## config.mk

```make
export PLATFORM = ihp-sg13g2
export DESIGN_NAME = bomb_countdown_ctrl
export DESIGN_NICKNAME = d
export VERILOG_FILES = /design/src/rtl/bomb_pkg.sv /design/src/rtl/tick_prescaler.sv /design/src/rtl/bomb_countdown_ctrl.sv
export SDC_FILE = /design/constraint.sdc
export NUM_CORES = 1
export LEC_CHECK = 0
export BUFFER_PORTS_ARGS = -buffer_cell sg13g2_buf_2
export CORE_MARGIN = 20
export CORE_UTILIZATION = 35
export DETAILED_ROUTE_END_ITERATION = 8
export PLACE_DENSITY = 0.61
export SLEW_MARGIN = 20
export SYNTH_ARGS = -nofsm -noshare
export SYNTH_HDL_FRONTEND = slang
export SYNTH_SLANG_ARGS = --single-unit
```

## constraint.sdc

```tcl
create_clock -name clk -period 5.68 [get_ports clk]
set_clock_uncertainty 0.1 [all_clocks]
set_input_delay 0.284 -clock clk [delete_from_list [all_inputs] [get_ports clk]]
set_output_delay 0.284 -clock clk [all_outputs]
set_load 0.1 [all_outputs]
```

## src/rtl/bomb_pkg.sv

```systemverilog
`default_nettype none
// ============================================================================
// Module   : bomb_pkg
// Purpose  : Shared state encoding, default constants and a counter-width
//            helper for the time-bomb countdown controller.
// Revision : 1.0 - initial release
// ============================================================================
package bomb_pkg;

  // Controller states, explicitly 3 bits wide
  typedef enum logic [2:0] {
    ST_IDLE    = 3'd0,
    ST_LOAD    = 3'd1,
    ST_RUNNING = 3'd2,
    ST_PAUSED  = 3'd3,
    ST_EXPLODE = 3'd4,
    ST_DEFUSED = 3'd5
  } bomb_state_t;

  // Board clock and the countdown start value shown on the display
  localparam int CLK_FREQ_HZ  = 31_500_000;
  localparam int BOMB_SECONDS = 99;

  // Bits needed to count 0..n-1; a single bit even when n is 1
  function automatic int cnt_width(input int n);
    return (n > 1) ? $clog2(n) : 1;
  endfunction

endpackage
`default_nettype wire

```

## src/rtl/tick_prescaler.sv

```systemverilog
`default_nettype none
// ============================================================================
// Module   : tick_prescaler
// Purpose  : Free-running modulo-TICK_DIV counter that emits a registered
//            one-cycle tick each time it wraps. Holds its value while run
//            is low; clear returns it to zero.
// Revision : 1.0 - initial release
// ============================================================================
module tick_prescaler
  import bomb_pkg::*;
#(
  parameter int TICK_DIV = 4
) (
  input  logic clk,
  input  logic reset,
  input  logic clear,
  input  logic run,
  output logic tick
);

  localparam int             c_w    = cnt_width(TICK_DIV);
  localparam logic [c_w-1:0] c_last = c_w'(TICK_DIV - 1);

  logic [c_w-1:0] r_cnt;
  logic           r_tick;

  // Count while running, wrap at TICK_DIV-1 and register the wrap as the tick
  always_ff @(posedge clk or posedge reset) begin
    if (reset) begin
      r_cnt  <= '0;
      r_tick <= 1'b0;
    end else if (clear) begin
      r_cnt  <= '0;
      r_tick <= 1'b0;
    end else if (run) begin
      r_cnt  <= (r_cnt == c_last) ? '0 : r_cnt + 1'b1;
      r_tick <= (r_cnt == c_last);
    end else begin
      r_tick <= 1'b0;
    end
  end

  assign tick = r_tick;

endmodule
`default_nettype wire

```

## src/rtl/bomb_countdown_ctrl.sv

```systemverilog
`default_nettype none
// ============================================================================
// Module   : bomb_countdown_ctrl
// Purpose  : Control FSM around the 99->0 BCD countdown counter. Drives the
//            counter load/enable, generates the per-second count tick and
//            produces explode / defused / warning / blink display flags.
// Revision : 1.0 - initial release
// ============================================================================
module bomb_countdown_ctrl
  import bomb_pkg::*;
#(
  parameter int TICK_DIV       = CLK_FREQ_HZ,
  parameter int EXPLODE_CYCLES = 2 * CLK_FREQ_HZ,
  parameter int BLINK_DIV      = CLK_FREQ_HZ / 4
) (
  input  logic       clk,
  input  logic       reset,
  input  logic       arm,
  input  logic       pause,
  input  logic       defuse,
  input  logic [3:0] countL,
  input  logic [3:0] countH,
  input  logic       tc,
  output logic       loadN,
  output logic       enable1,
  output logic       enable2,
  output logic       explode,
  output logic       defused,
  output logic       warning,
  output logic       blink
);

  localparam int            c_ew       = cnt_width(EXPLODE_CYCLES);
  localparam logic [c_ew-1:0] c_exp_last = c_ew'(EXPLODE_CYCLES - 1);

  bomb_state_t     r_state;
  bomb_state_t     w_next;
  logic [c_ew-1:0] r_exp_cnt;

  logic r_loadN;
  logic r_enable2;
  logic r_explode;
  logic r_defused;
  logic r_warning;
  logic r_blink;

  logic w_active_now;
  logic w_active_nxt;
  logic w_warn_nxt;
  logic w_tick_run;
  logic w_tick_clr;
  logic w_tick;
  logic w_blink_tick;

  // The low digit only feeds the display; nothing here depends on it
  logic w_unused_countl;
  assign w_unused_countl = &{1'b0, countL};

  // State register
  always_ff @(posedge clk or posedge reset) begin
    if (reset) r_state <= ST_IDLE;
    else       r_state <= w_next;
  end

  // Next state plus the next values of every registered output
  always_comb begin
    w_next = r_state;
    case (r_state)
      ST_IDLE:    if (arm) w_next = ST_LOAD;
      ST_LOAD:    w_next = ST_RUNNING;
      ST_RUNNING: begin
        // Reaching 00 wins over any operator input
        if (tc)          w_next = ST_EXPLODE;
        else if (defuse) w_next = ST_DEFUSED;
        else if (pause)  w_next = ST_PAUSED;
      end
      ST_PAUSED: begin
        if (defuse)     w_next = ST_DEFUSED;
        else if (pause) w_next = ST_RUNNING;
      end
      ST_EXPLODE: if (r_exp_cnt == c_exp_last) w_next = ST_IDLE;
      ST_DEFUSED: if (arm) w_next = ST_LOAD;
      default:    w_next = ST_IDLE;
    endcase

    w_active_now = (r_state == ST_RUNNING) || (r_state == ST_PAUSED);
    w_active_nxt = (w_next  == ST_RUNNING) || (w_next  == ST_PAUSED);
    // Requiring the current state to be active too skips the LOAD cycle,
    // where the counter still shows its previous (possibly < 10) value
    w_warn_nxt   = w_active_now && w_active_nxt && (countH == 4'd0) && !tc;

    // The prescaler only advances in cycles that stay RUNNING, so a pause,
    // defuse or terminal count in this cycle can never register a tick
    w_tick_run   = (r_state == ST_RUNNING) && (w_next == ST_RUNNING);
    w_tick_clr   = (r_state == ST_LOAD);
  end

  // Registered outputs and the explode-duration counter
  always_ff @(posedge clk or posedge reset) begin
    if (reset) begin
      r_exp_cnt <= '0;
      r_loadN   <= 1'b1;
      r_enable2 <= 1'b0;
      r_explode <= 1'b0;
      r_defused <= 1'b0;
      r_warning <= 1'b0;
      r_blink   <= 1'b0;
    end else begin
      r_exp_cnt <= ((r_state == ST_EXPLODE) && (w_next == ST_EXPLODE)) ?
                   r_exp_cnt + 1'b1 : '0;
      r_loadN   <= (w_next != ST_LOAD);
      r_enable2 <= (w_next == ST_RUNNING);
      r_explode <= (w_next == ST_EXPLODE);
      r_defused <= (w_next == ST_DEFUSED);
      r_warning <= w_warn_nxt;
      r_blink   <= w_warn_nxt ? (r_blink ^ w_blink_tick) : 1'b0;
    end
  end

  // Once-per-second count tick for the counter
  tick_prescaler #(
    .TICK_DIV (TICK_DIV)
  ) u_count_tick (
    .clk   (clk),
    .reset (reset),
    .clear (w_tick_clr),
    .run   (w_tick_run),
    .tick  (w_tick)
  );

  // Blink half-period divider, idle and cleared while no warning is shown
  tick_prescaler #(
    .TICK_DIV (BLINK_DIV)
  ) u_blink_tick (
    .clk   (clk),
    .reset (reset),
    .clear (!r_warning),
    .run   (r_warning),
    .tick  (w_blink_tick)
  );

  assign loadN   = r_loadN;
  assign enable1 = w_tick;
  assign enable2 = r_enable2;
  assign explode = r_explode;
  assign defused = r_defused;
  assign warning = r_warning;
  assign blink   = r_blink;

endmodule
`default_nettype wire
```

==> results of run 1 <==
power groups by stage:
| stage | logic (W) | registers [W] | clock network [W] |
|---|---|---|---|
| after global routing | 0.000156 | 0.000869 | 0.000656 |
| after floorplan | 0.000113 | 0.000887 | 0 |
| after CTS | 0.000143 | 0.000866 | 0.000628 |
| final | 0.000140 | 0.000866 | 0.000619 |
| after global placement | 0.000141 | 0.000873 | 0 |
| after detailed placement | 0.000143 | 0.000873 | 0 |
cell families (layout without fill, tap and decap cells):
group,after synthesis,count (layout)
XOR/XNOR,58,58
buffers and inverters,48,87
AO/OA/AOI/OAI,33,33
AND/OR/NAND/NOR,244,244
flip-flops,85,85
sequential cells by signal, indices dropped and copies added, names as in the netlist:
signal	count
r_exp_cnt	26
enable2	1
u_count_tick.tick	1
explode	1
warning	1
defused	1
loadN	1
blink	1
r_state	3
u_count_tick.r_cnt	25
u_blink_tick.r_cnt	23
u_blink_tick.tick	1
area by class of cell:
cell class,count,share of cell area (%)
inverter,16,0.983
timing repair buffer,43,3.85
sequential,85,47.0
clock inverter,11,0.676
multi-input combinational,335,39.1
clock buffer,17,8.45
how the worst max path moves through the flow:
stage,start,end,slack (ns),cells after the start
2_1_floorplan,reset,blink,3.62,1
3_3_place_gp,u_blink_tick.r_cnt[0],u_blink_tick.r_cnt[15],4.04,6
3_5_place_dp,u_blink_tick.r_cnt[0],u_blink_tick.r_cnt[15],4.02,6
4_1_cts,u_blink_tick.r_cnt[0],u_blink_tick.r_cnt[15],3.99,6
5_1_grt,u_blink_tick.r_cnt[0],u_blink_tick.r_cnt[15],3.86,6
6_report,u_blink_tick.r_cnt[0],u_blink_tick.r_cnt[15],4.03,6
stage by stage:
stage,util [%],cells
2_1_floorplan,-,468
3_5_place_dp,36.1,479
5_1_grt,39.8,507
4_1_cts,39.8,507
6_report,39.8,507
3_3_place_gp,36.1,479
cells in the mapped netlist (9+ instances only):
master / instances
and4_1: 9
inv_1: 16
and2_1: 13
nor2_1: 70
nand4_1: 31
nor4_1: 13
nand2_1: 29
a21oi_1: 12
buf_2: 12
xnor2_1: 18
xor2_1: 40
buf_1: 14
nand3_1: 31
nor3_1: 10
o21ai_1: 13
dfrbpq_1: 85
cell usage in the layout, fill, tap and decap left out, drive strengths merged, types with 17 or more instances in the layout:
master  Yosys  final
nand2      29     29
nor2       70     70
buf        32     60
nand4      31     31
dfrbpq     85     85
nor4       17     17
inv        16     27
xor2       40     40
nand3      31     31
xnor2      18     18
per-layer routing:
metal	global-route usage [%]	up-vias
Metal5	0	-
Metal4	0	0
Metal3	7.37	21
Metal2	12.1	1436
Metal1	-	1743
==> results_dict.tcl, run 1 <==
set metrics [dict create \
    synth_ff_type "dfrbpq_1" \
    grt.overflow.total 0 \
    gp_congestion 0.462 \
    grt_pass1_vias 3354 \
    ios 21 \
    cts_tree "built" \
    crit_path_end_kind "flop" \
    vias 3200 \
    final.setup.tns_ns 0 \
    cts_resized 0 \
    r2r-end "u_blink_tick.r_cnt[15]" \
    die_w_um 192 \
    p_sw_share_pct 19.1 \
    yosysSeqAreaShare_pct 51.7 \
    grt_max_degree 17 \
    combPwrFrac_pct 8.6 \
    cp_data_required_time_ns 5.75 \
    tap_cells 0 \
    wl_metal3_um 5210 \
    synth_cells 468 \
    p_leak_nw 882 \
    antenna_found_initial 0 \
    htree_num_levels 4 \
    status "finished, violations left" \
    netlist.area_leader.share_pct 51.7 \
    final_nets 512 \
    relSlewSlack_pct 82.9 \
    powerDensity_nw_per_um2 183 \
    hp-start "countH[2]" \
    max_freq_mhz 604 \
    crit_path_max_incr_delay_ns 0.33 \
    yosys.area_share.simple_pct 28.5 \
    cts_setup_buffers 0 \
    synth_comb_area_leader "simple AND/OR/NAND/NOR gates" \
    crit_chain "nand4_1 > nor3_1 > buf_1 > nand4_1 > xor2_1 > nor2_1" \
    pwr-share-seq_pct 53.3 \
    avgSynthCellArea_um2 17.2 \
    min_path_type "in -> reg" \
    drv_fanout 1 \
    drt-total-wl_um 12200 \
    period_share_pct 29.1 \
    cts-hold-fix-buffers 0 \
    cts.path.max_buffers 2 \
    hpwl_um 8910 \
    p_clk_share_pct 38.1 \
    holdPathStages 2 \
    crit_top_cell "nand4_1" \
    worst_slew_pin_slew_ns 0.429 \
    drc_errors 0 \
    synthToLayoutAreaGrowth_pct 10.1 \
    antenna_cells 0 \
    p_int_w 0.00131 \
    fin_area_um2 8860 \
    topRoutingLayerUsed "Metal4" \
    port_buffers 16 \
    vdd_ir_drop_max_mv 2.95 \
    ys_seq_elements 85 \
    synth_xor_xnor_area_share_pct 10.5 \
    ff_latch_area_um2 4160 \
    multi_input_area_um2 3460 \
    avgViaCountPerCell 6.31 \
    antenna_left 0 \
    grt_pass1_wl_um 20300 \
    crit_arrival_ns 1.72 \
    clockRootBuffer "buf_8" \
    rr_startpoint "u_blink_tick.r_cnt[0]" \
    clk_pin_slew_ns 0.03 \
    clkLatencyLatePin_ns 0.30 \
    placed_area_um2 8050 \
    std_cell_rows 39 \
    fill_cells 1359 \
    start_kind "flop" \
    crit_buf_inv 1 \
    die_height_um 192 \
    drive_above_1_share_pct 7.50 \
    synth_cell_types 30 \
    synth_compound_area_share_pct 4.06 \
    whs_ns 0.0572 \
    fin_ws_ns 4.03 \
    setup_viol 0 \
    synthMuxAreaShare_pct 0 \
    syn_area_um2 8050 \
    reg2reg_depth 6 \
    p_total_w 0.00163 \
    critical_path_class "reg -> reg" \
    design.core.area_um2 22300 \
    drtIter0Drc 160 \
    start_util_pct 36.1 \
    hold_viol 0 \
    drv_cap 0 \
    finalMaxSlewViolations 0 \
    failed_checks "max-fanout violations" \
    cp_max_fo 8 \
    min_period_ns 1.65 \
    p_sw_w 0.000311 \
    r2r_slack_ns 4.03 \
    grt_util_all_layers_pct 4.74 \
    yosys_warnings 1 \
    cp_slowest_cell "nor3_1" \
    rsz0062_at_grt "false" \
    drt-metal2-wl_um 6960 \
    pre_cts_ws_ns 4.02 \
    wl_metal4_um 47 \
    whs_endpoint "warning" \
    yosys-top-cells-area "dfrbpq_1 (52%), xor2_1 (7.2%), nor2_1 (6.3%)" \
    synth_nets 482 \
    drt_pass1_iterations 4 \
    clock-sinks 85 \
    die_area_um2 36700 \
    cts_buffers 17 \
    path_delay_family "simple AND/OR/NAND/NOR gates" \
    wl_per_cell_um 24.1 \
    synth.largest_area_cell "dfrbpq_1" \
]
No activity file was read; power rests on OpenSTA's default activity.
==> run 2: changes to the inputs <==
clock period = 1.71 ns   (was 5.68 ns; I/O delays follow)
==> run 2 against run 1 <==
Net effect: the run still ends with max-fanout violations unresolved; routed wire length fell by 0.57%; global-route usage is 0.083 points lower; register-to-register slack worse by 3.8 ns; critical endpoint is now r_exp_cnt[1]; highest routed layer unchanged.
==> results_dict.tcl, run 2 (same netlist as run 1, synthesis figures left out) <==
set metrics [dict create \
    drive_above_1_share_pct 8.35 \
    antenna_cells 0 \
    p_int_w 0.00437 \
    critical_path_class "reg -> reg" \
    drv_cap 0 \
    die_area_um2 36700 \
    cts_buffers 17 \
    grt_util_all_layers_pct 4.65 \
    worst_slew_pin_slew_ns 0.385 \
    crit_path_end_kind "flop" \
    finalMaxSlewViolations 0 \
    clk_pin_slew_ns 0.03 \
    tap_cells 0 \
    gp_congestion 0.465 \
    fill_cells 1357 \
    largest_register "r_exp_cnt" \
    drv_fanout 1 \
    crit_arrival_ns 1.55 \
    drc_errors 0 \
    start_kind "flop" \
    combPwrFrac_pct 9.0 \
    cts_setup_buffers 0 \
    mostFrequentLayoutCell "dfrbpq_1" \
    vdd_ir_drop_max_mv 7.15 \
    largest_register_ffs 26 \
    htree_num_levels 4 \
    pwr-share-seq_pct 53.1 \
    relSlewSlack_pct 84.6 \
    powerDensity_nw_per_um2 605 \
    period_share_pct 86.4 \
    rsz0062_at_grt "false" \
    fin_area_um2 8970 \
    cts_resized 0 \
    design.core.area_um2 22300 \
    clkLatencyLatePin_ns 0.29 \
    clock-sinks 85 \
    cts.path.max_buffers 2 \
    ff_latch_area_um2 4160 \
    wl_per_cell_um 23.6 \
    clockRootBuffer "buf_8" \
    status "finished, violations left" \
    drt_pass1_iterations 4 \
    hpwl_um 9010 \
    min_period_ns 1.48 \
    final_util_pct 40.3 \
    antenna_found_initial 0 \
    die_w_um 192 \
    max_freq_mhz 677 \
    final_nets 520 \
    cts_tree "built" \
    grt_max_degree 17 \
    grt_pass1_wl_um 20200 \
    final.setup.tns_ns 0 \
    pre_cts_ws_ns 0.233 \
    antenna_left 0 \
    multi_input_area_um2 3460 \
    die_height_um 192 \
    drt-total-wl_um 12100 \
    grt.overflow.total 0 \
    cp_data_required_time_ns 1.78 \
    p_sw_share_pct 19.5 \
    setup_viol 0 \
    cts-hold-fix-buffers 4 \
    vias 3251 \
    placed_area_um2 8100 \
    p_leak_nw 878 \
    failed_checks "max-fanout violations" \
    fin_ws_ns 0.233 \
    start_util_pct 36.1 \
    synthToLayoutAreaGrowth_pct 11.5 \
    p_sw_w 0.00106 \
    hold_viol 0 \
    std_cell_rows 39 \
    cp_max_fo 8 \
    min_path_type "in -> reg" \
    ios 21 \
    avgViaCountPerCell 6.31 \
    r2r_slack_ns 0.23 \
    top_regs "r_exp_cnt (26), u_count_tick.r_cnt (25), u_blink_tick.r_cnt (23)" \
    grt_pass1_vias 3391 \
    p_clk_share_pct 37.9 \
    drtIter0Drc 140 \
    final_cell_mix "dfrbpq_1 (85), nor2_1 (70), xor2_1 (40)" \
    port_buffers 16 \
]
## run 2: cell types whose count changed in the layout (fill, tap and decap cells not counted)
| cell | change |
|---|---|
| buf_4 | +1 |
| dlygate4sd3_1 | +4 |
| buf_2 | +3 |
| inv_1 | -1 |
| inv_2 | +1 |
## run 2: through the flow
step | cells | hold WS [ns] | total power (W)
2_1_floorplan | 468 | 0.0544 | 0.00332
5_1_grt | 515 | 0.0646 | 0.00559
3_3_place_gp | 483 | 0.149 | 0.00338
3_5_place_dp | 483 | 0.150 | 0.00339
6_report | 515 | 0.0503 | 0.00543
4_1_cts | 515 | 0.0310 | 0.00547
## run 2: power groups by stage
stage / Clock [W] / Sequential [W] / Combinational [W]
finish: 0.00206 / 0.00288 / 0.000487
global route: 0.00216 / 0.00289 / 0.000536
CTS: 0.00209 / 0.00288 / 0.000494
detailed placement: 0 / 0.00290 / 0.000488
global placement: 0 / 0.00290 / 0.000476
floorplan: 0 / 0.00294 / 0.000376
## run 2: area by class of cell
class | instances | share of cell area, %
sequential | 85 | 46.4
inverter | 16 | 0.991
multi-input combinational | 335 | 38.6
clock buffer | 17 | 8.35
timing repair buffer | 51 | 4.99
clock inverter | 11 | 0.667
## run 2: final timing paths
check | start | to | cells past startpoint
worst max-delay path | r_exp_cnt[0] | r_exp_cnt[1] | 6
worst min-delay path | arm | r_state[2] | 4
worst min register to register | warning | u_blink_tick.r_cnt[9] | 1
worst max register to register | r_exp_cnt[0] | r_exp_cnt[1] | 6
min in group asynchronous | reset | r_exp_cnt[24] | 3
max in group asynchronous | reset | u_blink_tick.r_cnt[0] | 5
## run 2: critical path: stages, from the launching register on
cell,delay [ns]
dfrbpq_1,0.24
and4_1,0.23
nand3_1,0.17
nor4_2,0.22
or2_1,0.15
buf_1,0.18
nor2_1,0.07
## run 2: metal layers
metal / wire [µm] / global-route usage, %
Metal2: 6810 / 11.7
Metal3: 5200 / 7.44
Metal4: 135 / 0
Metal5: 0 / 0
==> run 3: changes to the inputs <==
RECOVER_POWER = 100   (was unset)
SYNTH_HIERARCHICAL = 1   (was unset)
==> run 3 against run 2 <==
Net effect: the run still ends with max-fanout violations unresolved; largest cell class unchanged; clock power about the same; design area rose by 5.4%; fmax decreased by 4.3%; sequential power is essentially flat; cell count increased by 12%; critical path type unchanged; highest routed layer unchanged; synthesized cell count rose by 7.7%; critical endpoint is now u_count_tick/r_cnt[15]; global-route usage is 0.43 points higher; first-iteration DRC count rose by 47%; worst hold slack worse by 0.010 ns.
==> results_dict.tcl, run 3 <==
set metrics [dict create \
    drt-metal2-wl_um 7340 \
    synthTopCellsByCount "dfrbpq_1 (85), nor2_1 (75), nand3_1 (36), nand2_1 (35), nand4_1 (34)" \
    drive_above_1_share_pct 7.08 \
    port_buffers 16 \
    drv_cap 0 \
    drt_pass1_iterations 4 \
    finalMaxSlewViolations 0 \
    min_period_ns 1.54 \
    cts_buffers 17 \
    std_cell_rows 40 \
    cp_max_fo 7 \
    failed_checks "max-fanout violations" \
    drc_errors 0 \
    antenna_found_initial 0 \
    critical_path_class "reg -> reg" \
    grt_pass1_wl_um 22400 \
    worst_slew_pin_slew_ns 0.431 \
    drt-total-wl_um 13500 \
    hpwl_um 10000 \
    synth_cell_types 28 \
    status "finished, violations left" \
    powerDensity_nw_per_um2 576 \
    syn_area_um2 8310 \
    start_util_pct 35.8 \
    synth.largest_area_cell "dfrbpq_1" \
    clock-sinks 85 \
    cp_data_required_time_ns 1.79 \
    setup_viol 0 \
    clk_pin_slew_ns 0.03 \
    relSlewSlack_pct 82.8 \
    ios 21 \
    cts.path.max_buffers 2 \
    die_area_um2 37700 \
    synthToLayoutAreaGrowth_pct 13.8 \
    fin_area_um2 9450 \
    post-synth-top-count-cell "dfrbpq_1" \
    wl_metal4_um 335 \
    cts_tree "built" \
    clkLatencyLatePin_ns 0.30 \
    hold_viol 0 \
    max_freq_mhz 648 \
    antenna_cells 0 \
    clockRootBuffer "buf_8" \
    die_height_um 194 \
    crit_arrival_ns 1.62 \
    design.core.area_um2 23200 \
    gp_congestion 0.458 \
    fin_ws_ns 0.166 \
    period_share_pct 90.3 \
    ff_latch_area_um2 4160 \
    placed_area_um2 8570 \
    grt_max_degree 17 \
    drtIter0Drc 206 \
    fill_cells 1434 \
    wl_per_cell_um 23.3 \
    avgSynthCellArea_um2 16.5 \
    synth_cells 504 \
    grt.overflow.total 0 \
    yosys-top-cells-area "dfrbpq_1 (50%), nor2_1 (6.6%), xor2_1 (5.4%)" \
    largest_register "r_exp_cnt" \
    synth_ff_type "dfrbpq_1" \
    grt_util_all_layers_pct 5.08 \
    min_path_type "in -> async" \
    synth_nets 518 \
    antenna_left 0 \
    die_w_um 194 \
    vdd_ir_drop_max_mv 5.48 \
    p_leak_nw 902 \
    netlist.area_leader.share_pct 50.1 \
    vias 3655 \
    p_total_w 0.00545 \
    start_kind "flop" \
    final_cell_mix "dfrbpq_1 (85), nor2_1 (74), buf_1 (48)" \
    wl_metal3_um 5830 \
    htree_num_levels 4 \
    yosys_warnings 5 \
    whs_ns 0.0400 \
    grt_pass1_vias 3764 \
    largest_register_ffs 26 \
    crit_path_end_kind "flop" \
    drv_fanout 1 \
    top_regs "r_exp_cnt (26), u_count_tick/r_cnt (25), u_blink_tick/r_cnt (23)" \
    final_nets 584 \
    tap_cells 0 \
    ys_seq_elements 85 \
    pre_cts_ws_ns 0.0231 \
    multi_input_area_um2 3840 \
    yosysSeqAreaShare_pct 50.1 \
    avgViaCountPerCell 6.31 \
    mostFrequentLayoutCell "dfrbpq_1" \
]
==> run 3: changes by cell type after synthesis, sizes merged, moves of 6 or more <==
cell | previous run | this run
buf | 32 | 14
nor2 | 70 | 80
xor2 | 40 | 31
inv | 16 | 26
nor3 | 10 | 22
nand2 | 29 | 35
xnor2 | 18 | 26
nor2b | 2 | 12
==> run 3: through the flow <==
step	utilization, %	setup TNS, ns	std cells
2_1_floorplan	-	0	504
3_3_place_gp	36.9	0	545
3_5_place_dp	36.9	0	545
4_1_cts	40.6	0	576
5_1_grt	40.7	-0.0181	579
6_report	40.7	0	579
==> run 3: kinds of logic after synthesis <==
kind of cell           count (synthesis)  synth area share [%]
buffers and inverters                 40                  3.78
XOR/XNOR                              57                  9.96
AO/OA/AOI/OAI                         32                  3.62
AND/OR/NAND/NOR                      290                  32.5
flip-flops                            85                  50.1
==> run 3: critical path, stage by stage (launching register included) <==
cell      delay (ns)
dfrbpq_1        0.23
nand2b_1        0.15
nor4_2          0.16
buf_2           0.15
nand3_1         0.15
nor2_2          0.10
nand4_1         0.16
nand2b_1        0.10
buf_8           0.10
nor2_1          0.04
==> run 3: timing repair <==
item / CTS / global route
hold endpoints to repair: 2 / 0
setup buffers: 1 / 3
pin swaps: 0 / 2
setup endpoints to repair: 6 / 14
hold buffers: 2 / 0
resized for setup: 0 / 3
==> run 3: area by class of cell <==
class	count	share of cell area [%]
inverters	26	1.50
flip-flops and latches	85	44.0
clock inverters	11	0.633
clock buffers	17	7.93
multi-input cells	379	40.7
repair buffers	61	5.24
==> run 3: worst paths after layout <==
check / start / endpoint / slack (ns) / cells after the start
max: r_state[2] / u_count_tick/r_cnt[15] / 0.17 / 9
min: reset / u_blink_tick/r_cnt[1] / 0.04 / 2
max reg2reg: r_state[2] / u_count_tick/r_cnt[15] / 0.17 / 9
min reg2reg: u_blink_tick/r_cnt[22] / u_blink_tick/r_cnt[22] / 0.22 / 2
max in group asynchronous: reset / u_count_tick/r_cnt[11] / 0.92 / 4
min in group clk: defuse / r_state[1] / 0.05 / 4
==> run 3: metal layers <==
layer   part of all wire, %  vias up  global-route usage (%)
Metal4                  2.5        0                   0.156
Metal1                    -     1949                       -
Metal3                   43       65                    8.02
Metal2                   54     1641                    12.7
Metal5                    0        -                       0
==> run 3: power breakdown <==
group	total (W)	internal, W	switching [W]
Combinational	0.000503	0.000151	0.000351
Sequential	0.00288	0.00282	0.0000555
Clock	0.00206	0.00142	0.000645
Total	0.00545	0.00439	0.00105
